File: src/rtl/chip_rom_uart_dumper_if.sv
// ROM bus between the dumper (master: drives address) and the chip-ID ROM
// (slave: returns the byte combinationally in the same cycle).
interface chip_rom_uart_dumper_if;
  logic [7:0] rom_addr;
  logic [7:0] rom_data;

  modport master (output rom_addr, input rom_data);
  modport slave  (input rom_addr, output rom_data);
endinterface

File: src/rtl/chip_rom_uart_dumper.sv
// Walks the chip-ID ROM from address 0 to LAST_ADDR and sends every byte out
// as an 8N1 UART frame. One FETCH cycle per byte captures the ROM data and
// doubles as a one-clock extension of the stop bit.
module chip_rom_uart_dumper #(
  parameter int unsigned CLKS_PER_BIT = 434,
  parameter int unsigned LAST_ADDR    = 255
) (
  input  logic                          clk,
  input  logic                          rst_n,
  input  logic                          ena,
  input  logic                          start,
  chip_rom_uart_dumper_if.master        rom,
  output logic                          uart_tx,
  output logic                          busy,
  output logic                          done
);

  localparam int unsigned     CntW     = (CLKS_PER_BIT > 1) ? $clog2(CLKS_PER_BIT) : 1;
  localparam logic [CntW-1:0] CntMax   = CntW'(CLKS_PER_BIT - 1);
  localparam logic [7:0]      LastAddr = 8'(LAST_ADDR);

  typedef enum logic [2:0] {StIdle, StFetch, StStart, StData, StStop} state_e;

  state_e          state_q;
  logic [CntW-1:0] baud_q;
  logic [2:0]      bit_q;
  logic [7:0]      shift_q;
  logic [7:0]      addr_q;
  logic            tx_q;
  logic            busy_q;
  logic            done_q;
  logic            bit_end;

  // Last clock of the current bit period.
  assign bit_end = (baud_q == CntMax);

  assign rom.rom_addr = addr_q;
  assign uart_tx      = tx_q;
  assign busy         = busy_q;
  assign done         = done_q;

  // Sequencer FSM with registered outputs; baud counter restarts on every state entry.
  always_ff @(posedge clk or negedge rst_n) begin
    if (!rst_n) begin
      state_q <= StIdle;
      baud_q  <= '0;
      bit_q   <= '0;
      shift_q <= '0;
      addr_q  <= '0;
      tx_q    <= 1'b1;
      busy_q  <= 1'b0;
      done_q  <= 1'b0;
    end else begin
      done_q <= 1'b0;
      if (state_q != StIdle && !ena) begin
        // Abort: truncate any partial frame, no done pulse.
        state_q <= StIdle;
        baud_q  <= '0;
        bit_q   <= '0;
        addr_q  <= '0;
        tx_q    <= 1'b1;
        busy_q  <= 1'b0;
      end else begin
        unique case (state_q)
          StIdle: begin
            tx_q   <= 1'b1;
            busy_q <= 1'b0;
            if (ena && start) begin
              addr_q  <= '0;
              busy_q  <= 1'b1;
              baud_q  <= '0;
              state_q <= StFetch;
            end
          end
          StFetch: begin
            shift_q <= rom.rom_data;
            tx_q    <= 1'b0;
            baud_q  <= '0;
            state_q <= StStart;
          end
          StStart: begin
            if (bit_end) begin
              baud_q  <= '0;
              bit_q   <= '0;
              tx_q    <= shift_q[0];
              state_q <= StData;
            end else begin
              baud_q <= baud_q + 1'b1;
            end
          end
          StData: begin
            if (bit_end) begin
              baud_q <= '0;
              if (bit_q == 3'd7) begin
                tx_q    <= 1'b1;
                state_q <= StStop;
              end else begin
                bit_q   <= bit_q + 3'd1;
                shift_q <= shift_q >> 1;
                tx_q    <= shift_q[1];
              end
            end else begin
              baud_q <= baud_q + 1'b1;
            end
          end
          StStop: begin
            if (bit_end) begin
              baud_q <= '0;
              if (addr_q == LastAddr) begin
                state_q <= StIdle;
                busy_q  <= 1'b0;
                done_q  <= 1'b1;
                addr_q  <= '0;
              end else begin
                addr_q  <= addr_q + 8'd1;
                state_q <= StFetch;
              end
            end else begin
              baud_q <= baud_q + 1'b1;
            end
          end
          default: state_q <= StIdle;
        endcase
      end
    end
  end

endmodule
File: src/flat_wrapper.sv
// flat-port wrapper written by rule: the top's interface ports become plain ports
module chip_rom_uart_dumper_flat 
#(
  parameter int unsigned CLKS_PER_BIT = 434,
  parameter int unsigned LAST_ADDR    = 255
)
  (clk, rst_n, ena, start, uart_tx, busy, done, rom_rom_addr, rom_rom_data);
  chip_rom_uart_dumper_if rom_i ();
  input  logic clk;
  input  logic rst_n;
  input  logic ena;
  input  logic start;
  output logic uart_tx;
  output logic busy;
  output logic done;
  output wire logic [$bits(rom_i.rom_addr)-1:0] rom_rom_addr;
  input wire logic [$bits(rom_i.rom_data)-1:0] rom_rom_data;
  assign rom_rom_addr = rom_i.rom_addr;
  assign rom_i.rom_data = rom_rom_data;
  chip_rom_uart_dumper #(.CLKS_PER_BIT(CLKS_PER_BIT), .LAST_ADDR(LAST_ADDR)) u_core (.clk(clk), .rst_n(rst_n), .ena(ena), .start(start), .rom(rom_i), .uart_tx(uart_tx), .busy(busy), .done(done));
endmodule
File: config.mk
export PLATFORM = ihp-sg13g2
export DESIGN_NAME = chip_rom_uart_dumper_flat
export DESIGN_NICKNAME = d
export VERILOG_FILES = /design/src/rtl/chip_rom_uart_dumper_if.sv /design/src/rtl/chip_rom_uart_dumper.sv /design/src/flat_wrapper.sv
export SDC_FILE = /design/constraint.sdc
export NUM_CORES = 1
export LEC_CHECK = 0
export ABC_AREA = 1
export ABC_CLOCK_PERIOD_IN_PS = 2400
export BUFFER_PORTS_ARGS = -buffer_cell sg13g2_buf_1
export CAP_MARGIN = 15
export CORE_MARGIN = 20
export CORE_UTILIZATION = 63
export CTS_CLUSTER_DIAMETER = 30
export DETAILED_ROUTE_END_ITERATION = 6
export HOLD_SLACK_MARGIN = 0.05
export PLACE_DENSITY = 0.95
export SLEW_MARGIN = 15
export SYNTH_ARGS = -nofsm -noshare
export SYNTH_HDL_FRONTEND = slang
export SYNTH_SLANG_ARGS = --single-unit
File: constraint.sdc
create_clock -name clk -period 2.4 [get_ports clk]
set_input_delay 0.24 -clock clk [delete_from_list [all_inputs] [get_ports clk]]
set_output_delay 0.24 -clock clk [all_outputs]
set_load 0.03 [all_outputs]
# Yosys cells after proc, flatten, opt, wreduce, memory -nomap -nowiden
# Index checks and enable logic that the tools add are counted.
# Widths: inputs -> output; s select.
# word_totals
latch_bits	0
reg_bits	34
mem_bits_ro	0
in_bits	12
mem_bits_rw	0
wordCells	85
n_memories	0
# op_classes
order_cmp	0
addsub	3
n_mul	0
reduce_logical	18
n_div	0
bitwise_logic	1
mux	39
shifts	0
n_eq_ne	16
# ops
cell	count
$mux 8	6
$pmux 8 s2	2
$mux 3	10
$mux 9	3
$pmux 9 s3	1
$ne 3x1->1 const B	6
$pmux 3 s5	1
$mux 1	13
$add 9x1->9 const B	1
$eq 9x9->1 const B	1
$reduce_and 3->1	3
$reduce_bool 3->1	3
$add 8x1->8 const B	1
$eq 8x8->1 const B	1
$reduce_and 4->1	2
$eq 3x2->1 const B	2
$eq 3x3->1 const B	2
$pmux 3 s2	1
$reduce_and 5->1	1
$reduce_bool 5->1	1
$pmux 1 s4	1
$reduce_bool 4->1	1
$add 3x1->3 const B	1
$eq 3x1->1 const B	1
other kinds (11)	12

# Logic depth before layout (Yosys ltp)
# Gate-level depths: netlist of run 1.
# logic_depth
word_depth	5
depth_mapped	11
mapped_depth_nobuf	10

# Worst setup path after synthesis of run 1
# No wires, ideal clock.
# synth_path
path_type	reg2reg
start	register u_core.addr_q[0], in the netlist u_core.rom.rom_addr[0]
end	register u_core.addr_q[7], in the netlist u_core.rom.rom_addr[7]
period_less_slack_ns	1.060
path_slack_ns	1.340
t_arrival_ns	0.943
required_time_ns	2.283
n_path_buf	0
stages_incl_launch_ff	9
path_cell_list	dfrbpq_1 > nand2_1 > nor2_1 > nand2_1 > nor2_1 > nand2_1 > a21oi_1 > nand2_1 > nand2_1
# synth_via
elab_chain_cells	5
# synth_lines
item	line_no	source
start: declaration	chip_rom_uart_dumper.sv:28	logic [7:0] addr_q;
start signal: assignment	chip_rom_uart_dumper.sv:115	addr_q <= addr_q + 8'd1;
$add 8x1->8 / $eq 8x8->1 (equally long branches)	chip_rom_uart_dumper.sv:115, chip_rom_uart_dumper.sv:109	
$mux 8 *	chip_rom_uart_dumper.sv:109	if (addr_q == LastAddr) begin
$mux 8 *	chip_rom_uart_dumper.sv:107	if (bit_end) begin
$pmux 8 s2 *	chip_rom_uart_dumper.sv:64	unique case (state_q)
$mux 8 *	chip_rom_uart_dumper.sv:55	if (state_q != StIdle && !ena) begin
# Every way passes the cells marked *; elsewhere a longest branch is shown, timed or not. The select of a mux whose other input is x is not followed.
# A chain may end at the register's enable or synchronous reset.

# Worst setup path after layout of run 1
# layout_path
start	register u_core.baud_q[7]
end	register u_core.addr_q[3], in the netlist u_core.rom.rom_addr[3]
# layout_via
elab_chain_cells	3
# layout_lines
item	line_no	source
start: declaration	chip_rom_uart_dumper.sv:25	logic [CntW-1:0] baud_q;
start signal: assignment	chip_rom_uart_dumper.sv:88	baud_q <= baud_q + 1'b1;
start signal: assignment	chip_rom_uart_dumper.sv:103	baud_q <= baud_q + 1'b1;
start signal: assignment	chip_rom_uart_dumper.sv:119	baud_q <= baud_q + 1'b1;
$eq 9x9->1	chip_rom_uart_dumper.sv:35	assign bit_end = (baud_q == CntMax);
$ne 3x1->1 (no line)	n/a	
$reduce_and 3->1 (no line)	n/a	
# Every way passes these cells.

==> results.sh, run 1 <==
export IMPL_status="finished clean"
export IMPL_synth_mux_area_frac=0
export IMPL_preCtsSetupSlack_ps=923.1
export IMPL_syn_area_um2=3496
export IMPL_power_density_nw_per_um2=433.1
export IMPL_wire_per_inst_um=19.59
export IMPL_crit_fanout=7
export IMPL_hp_start="rom_rom_data[0]"
export IMPL_synth_seq_cells=34
export IMPL_io_buffers=22
export IMPL_worstSetupEndpointType="register"
export IMPL_gr_total_overflow=0
export IMPL_cpMaxStageDelayCell="nand3_1"
export IMPL_cts_tree="built"
export IMPL_place_inst=281
export IMPL_min_delay_path_depth=3
export IMPL_drv_fanout=0
export IMPL_r2r_slack_ps=880
export IMPL_timing_final_crit_share=0.6329
export IMPL_finalHoldViolations=0
export IMPL_final_nets=304
export IMPL_setup_slack_ps=881.1
export IMPL_syn_avg_cell_area_um2=13.77
export IMPL_cts_resized=0
export IMPL_taps=0
export IMPL_max_freq_ghz=0.6584
export IMPL_clkLatencyLatePin_ps=230
export IMPL_cap_viol_max_count=0
export IMPL_whs_endpoint="u_core.shift_q[0]"
export IMPL_synth_cell_types=25
export IMPL_fillCellCount=211
export IMPL_clkSinkCount=34
export IMPL_crit_path_cell_trace="nand2_1 -> nor2_2 -> nand3_1 -> nand2_2 -> nand2_2 -> nor2_2 -> buf_1 -> buf_1 -> nand2_2 -> o21ai_1"
export IMPL_drc=0
export IMPL_synth_xor_area_frac=0.004152
export IMPL_hp_class="in -> reg"
export IMPL_arrival_ps=1610
export IMPL_synthSimpleGateAreaFrac=0.3217
export IMPL_die_w_um=114.5
export IMPL_initial_core_util=0.6952
export IMPL_wirelength_um=5798
export IMPL_slew_headroom=0.8847
export IMPL_cts_made_buffers=9
export IMPL_critical_path_startpoint_type="register"
export IMPL_worst_path_most_repeated_cell="nand2_2"
export IMPL_rr_worst_depth=10
export IMPL_core_um2=5030
export IMPL_layout_drive_gt1_share=0.09459
export IMPL_dp_hpwl_um=4265
export IMPL_critPathKind="reg -> reg"
export IMPL_cts_root_buffer="buf_4"
export IMPL_ir_drop_mv=3.379
export IMPL_fp_dieH_um=114.5
export IMPL_routed_via_density=5.818
export IMPL_p_leak_nw=96.35
export IMPL_multiInputGateArea_um2=1555
export IMPL_fin_tns_setup_ps=0
export IMPL_final_cells=296
export IMPL_grt_pass1_wl_um=9655
export IMPL_rsz0062_at_grt="no"
export IMPL_grt_pass1_vias=1677
export IMPL_pin_count=23
export IMPL_fin_skew_ps=7.732
export IMPL_vias=1722
export IMPL_maxSlewViolCount=0
export IMPL_drtIter0Drc=121
export IMPL_synth_comb_area_leader="simple AND/OR/NAND/NOR gates"
export IMPL_syn_to_final_growth_pct=9.082
export IMPL_tightest_slew_ps=289.2
export IMPL_cts_buffer_depth=2
export IMPL_rows=18
export IMPL_seqCellArea_um2=1666
export IMPL_finalWeightedCongestion=0.4630
export IMPL_drt_antenna_violating_nets=0
export IMPL_clk_pin_slew_ps=40
export IMPL_min_period_ps=1519
export IMPL_critical_path_max_stage_delay_ps=260
export IMPL_reg2reg_to="u_core.rom.rom_addr[3]"
export IMPL_syn_inst=254
export IMPL_ys_seq_area_frac=0.4764
export IMPL_htreeDepth=3
export IMPL_synth_compound_area_frac=0.1188
export IMPL_finalSetupViolations=0
export IMPL_grt_max_degree=9
export IMPL_worst_ep_required_time_ps=2490
export IMPL_cts_hold_buf=0
export IMPL_track_usage=0.06787
export IMPL_antenna_found_initial=0
export IMPL_drt_pass1_iterations=4
export IMPL_diodes=0
export IMPL_synth_nets=266
export IMPL_ys_warn_count=1
export IMPL_die_area_um2=13110
export IMPL_r2r_start="u_core.baud_q[7]"
export IMPL_postCtsSetupBuffers=0
## worst max-delay path, delay by kind of cell, from the launching register on
kind	cells	cell delay [ps]
simple gates	7	800
compound gates	1	40
flops	1	230
buf+inv	2	330
## metrics by stage
step	utilization	area (µm²)	power [mW]	hold slack, ps
after global placement	0.7258	3651	1.353	274.5
after CTS	0.7583	3814	1.656	213.7
final	0.7583	3814	1.652	224.8
after global routing	0.7583	3814	1.743	197.7
after detailed placement	0.7258	3651	1.367	279.1
after floorplan	-	3496	1.292	265.1
## sequential cells by signal (all words and copies together) (netlist names)
signal,flops
u_core.baud_q,9
u_core.rom.rom_addr,8
u_core.shift_q,8
u_core.bit_q,3
u_core.state_q,3
u_core.busy,1
u_core.done,1
u_core.uart_tx,1
## Yosys cell counts, drive strengths merged
cell | n | area share
a21o | 2 | 0.0073
a21oi | 19 | 0.049
buf | 5 | 0.022
dfrbpq | 34 | 0.48
inv | 34 | 0.057
nand2 | 66 | 0.15
nand2b | 10 | 0.028
nand3 | 10 | 0.026
nand3b | 1 | 0.0036
nand4 | 4 | 0.012
nor2 | 30 | 0.069
nor2b | 4 | 0.010
nor3 | 9 | 0.025
o21ai | 24 | 0.062
or2 | 1 | 0.0026
xnor2 | 1 | 0.0042
## cells in the final DEF (no fill, tap or decap), drive strengths merged
cell     n
or2      1
inv     40
nand2b  10
nand3   10
o21ai   24
nand4    4
dfrbpq  34
nand3b   1
nand2   66
nor2    30
nor2b    4
a21o     2
xnor2    1
nor3     9
buf     41
a21oi   19
## how the worst max path moves through the flow
stage / slack (ps) / cells past startpoint / from / end
final: 880 / 10 / u_core.baud_q[7] / u_core.rom.rom_addr[3]
after global routing: 720 / 10 / u_core.baud_q[7] / u_core.rom.rom_addr[2]
after CTS: 900 / 10 / u_core.baud_q[7] / u_core.rom.rom_addr[3]
after detailed placement: 920 / 10 / u_core.baud_q[7] / u_core.rom.rom_addr[3]
after global placement: 1030 / 10 / u_core.baud_q[7] / u_core.rom.rom_addr[2]
after floorplan: 1340 / 8 / u_core.rom.rom_addr[0] / u_core.rom.rom_addr[7]
## area by class of cell
cell class	count	share of cell area
Clock buffer	9	0.03425
Timing Repair Buffer	32	0.06089
Inverter	34	0.05186
Sequential cell	34	0.4367
Clock inverter	6	0.008563
Multi-Input combinational cell	181	0.4077
## layer usage
metal / track usage / vias up / part of all wire / wire, µm
Metal5: 0 / - / 0 / 0
Metal4: 0.004483 / 0 / 0.049 / 286
Metal3: 0.1049 / 50 / 0.41 / 2405
Metal2: 0.1707 / 757 / 0.54 / 3106
Metal1: - / 915 / - / -
## kinds of logic (layout without fill, tap and decap cells)
group                     count (synthesis)  after routing
xor gates and xnor gates                  1              1
AOI/OAI and AO/OA                        45             45
DFF                                      34             34
and+or+nand+nor                         135            135
buffers and inverters                    39             81
## power breakdown
part,switching (mW),internal [mW]
registers,0.0496,0.925
clock network,0.142,0.145
logic,0.251,0.139
total,0.442,1.21
No activity file was read; power rests on OpenSTA's default activity.
==> inputs of run 2 (changes only) <==
- ABC_AREA: 1 -> 0
- ABC_CLOCK_PERIOD_IN_PS: 2400 -> 1220
- CORE_UTILIZATION: 63 -> 52
- PLACE_DENSITY: 0.95 -> 0.86
- clock period: 2.4 -> 1.22 ns (I/O delays scaled with it)
==> run 2 against run 1 <==
Against the previous run: core utilization fell by 11 points; via count fell by 4.2%; sequential share of layout area fell by 1.1 points; worst setup slack got worse by 830 ps; critical endpoint is now u_core.busy; largest power group unchanged; highest routed layer unchanged.
==> results.sh, run 2 <==
export IMPL_synth_seq_cells=34
export IMPL_largest_reg_flops=9
export IMPL_pin_count=23
export IMPL_routed_via_density=6.157
export IMPL_layout_drive_gt1_share=0.07836
export IMPL_status="finished clean"
export IMPL_antenna_found_initial=0
export IMPL_ys_seq_area_frac=0.4891
export IMPL_syn_avg_cell_area_um2=16.61
export IMPL_grt_use_metal4=0
export IMPL_final_common_cell="buf_1"
export IMPL_taps=0
export IMPL_dr_wl_metal4_um=313
export IMPL_fin_skew_ps=9.922
export IMPL_drc=0
export IMPL_cp_top_family="simple AND/OR/NAND/NOR gates"
export IMPL_cap_viol_max_count=0
export IMPL_ir_drop_mv=3.795
export IMPL_synth_mux_area_frac=0.09590
export IMPL_timing_final_crit_share=0.9608
export IMPL_yosysMostFrequentCell="dfrbpq_1"
export IMPL_min_period_ps=1172
export IMPL_synth_compound_area_frac=0.1199
export IMPL_slew_headroom=0.9065
export IMPL_max_freq_ghz=0.8531
export IMPL_clkLatencyLatePin_ps=220
export IMPL_synth_common_cells="dfrbpq_1, o21ai_1, nor2_1"
export IMPL_arrival_ps=1290
export IMPL_place_area_um2=3689
export IMPL_dp_hpwl_um=4469
export IMPL_cts_made_buffers=9
export IMPL_gr_total_overflow=0
export IMPL_drtIter0Drc=147
export IMPL_use_metal2=0.1548
export IMPL_wirelength_um=6011
export IMPL_preCtsSetupSlack_ps=-31.32
export IMPL_finalHoldViolations=0
export IMPL_rows=20
export IMPL_worstSetupEndpointType="register"
export IMPL_drt_pass1_iterations=4
export IMPL_drv_fanout=0
export IMPL_grt_max_degree=9
export IMPL_critical_path_startpoint_type="register"
export IMPL_whs_ps=159.8
export IMPL_design_area_um2=3923
export IMPL_syn_to_final_growth_pct=15.18
export IMPL_netlist_area_leader_share=0.4891
export IMPL_core_um2=6096
export IMPL_wl_metal3_um=2542
export IMPL_drt_antenna_violating_nets=0
export IMPL_hp_class="in -> reg"
export IMPL_die_w_um=120.9
export IMPL_synthSimpleGateAreaFrac=0.2227
export IMPL_wire_per_inst_um=22.43
export IMPL_finalSetupViolations=0
export IMPL_ys_warn_count=1
export IMPL_crit_fanout=8
export IMPL_final_nets=276
export IMPL_initial_core_util=0.5586
export IMPL_clk_pin_slew_ps=50
export IMPL_synth_xor_area_frac=0.02131
export IMPL_p_total_mw=2.574
export IMPL_finalWeightedCongestion=0.4531
export IMPL_vias=1650
export IMPL_cpMaxStageDelayCell="or4_1"
export IMPL_io_buffers=22
export IMPL_track_usage=0.05827
export IMPL_most_common_layout_cells="buf_1, dfrbpq_1, o21ai_1, nor2_1, inv_1"
export IMPL_synthTopCellsByArea="dfrbpq_1, mux2_1, o21ai_1"
export IMPL_setup_slack_ps=47.83
export IMPL_cts_hold_buf=0
export IMPL_tightest_slew_ps=234.3
export IMPL_critPathKind="reg -> reg"
export IMPL_diodes=0
export IMPL_synthFlopType="dfrbpq_1"
export IMPL_maxSlewViolCount=0
export IMPL_syn_area_um2=3406
export IMPL_metal3_usage=0.08682
export IMPL_synth_top_area_cell="dfrbpq_1"
export IMPL_critical_path_max_stage_delay_ps=220
export IMPL_p_leak_nw=157.3
export IMPL_cts_buffer_depth=2
export IMPL_rsz0062_at_grt="yes"
export IMPL_worst_ep_required_time_ps=1340
export IMPL_grt_pass1_vias=1607
export IMPL_synth_nets=217
export IMPL_die_area_um2=14620
export IMPL_synth_cell_types=29
export IMPL_clkSinkCount=34
export IMPL_cts_tree="built"
export IMPL_htreeDepth=3
export IMPL_metal2Wirelength_um=3155
export IMPL_fp_dieH_um=120.9
export IMPL_syn_inst=205
export IMPL_path_buf_inv=2
export IMPL_worst_path_most_repeated_cell="or2_1"
export IMPL_power_density_nw_per_um2=656.1
export IMPL_crit_path_cell_trace="or2_1 -> or4_1 -> buf_2 -> buf_1 -> o21ai_1 -> a21oi_1 -> or2_1"
export IMPL_cts_root_buffer="buf_4"
export IMPL_grt_pass1_wl_um=9468
export IMPL_top_register="u_core.baud_q"
export IMPL_r2r_slack_ps=50
export IMPL_grt_busiest_layer="Metal2"
export IMPL_synth_comb_area_leader="simple AND/OR/NAND/NOR gates"
==> run 2: cell count changes after synthesis, sizes merged, moves of 6 or more <==
cell   delta
nand2    -57
inv      -21
mux2     +18
a21oi     -6
and2      +8
nor2      -6
==> run 2: area by class of cell <==
type | instances | area (µm²)
fill | 295 | 2174
sequential | 34 | 1669
multi-input combinational | 150 | 1586
timing repair buffer | 56 | 433.6
clock buffer | 9 | 130.6
inverter | 13 | 70.76
clock inverter | 6 | 32.66
==> run 2: power breakdown <==
group	internal [mW]	switching, mW
logic	0.141	0.153
registers	1.68	0.0442
clock network	0.285	0.269
total	2.11	0.466
==> run 2: stage by stage <==
step / std cells / setup TNS (ps) / util
after floorplan: 205 / 0 / -
after global placement: 250 / 0 / 0.6051
after detailed placement: 250 / -33.66 / 0.6051
after CTS: 265 / 0 / 0.6330
after global routing: 268 / -226.6 / 0.6435
final: 268 / 0 / 0.6435
==> run 2: worst reg2reg max path, stage by stage (launching register included) <==
cell,delay (ps)
dfrbpq_1,180
or2_1,120
or4_1,220
buf_2,130
buf_1,110
o21ai_1,110
a21oi_1,100
or2_1,110
==> run 2: final timing paths <==
check | to | cells past startpoint | start
max | u_core.busy | 7 | u_core.baud_q[2]
min | u_core.shift_q[7] | 3 | rom_rom_data[7]
max reg2reg | u_core.busy | 7 | u_core.baud_q[2]
min reg2reg | u_core.shift_q[2] | 1 | u_core.shift_q[2]
max in group asynchronous | u_core.rom.rom_addr[1] | 3 | rst_n
min in group asynchronous | u_core.state_q[0] | 1 | rst_n
==> run 2: kinds of logic (layout without fill, tap and decap cells) <==
family,count (synthesis),after routing
simple gates,84,84
mux,18,18
xor+xnor,5,5
buf+inv,21,84
compound gates,43,43
flops,34,34
==> run 2: metal layers <==
| metal | vias up | part of all wire |
|---|---|---|
| Metal1 | 867 | - |
| Metal2 | 721 | 0.52 |
| Metal3 | 62 | 0.42 |
| Metal4 | 0 | 0.052 |
| Metal5 | - | 0 |
==> run 2: what timing repair did <==
| action | CTS | global route |
|---|---|---|
| setup endpoints to repair | 10 | 22 |
| pin swaps | 0 | 6 |
| setup buffers | 0 | 3 |
| gates resized for setup | 2 | 6 |
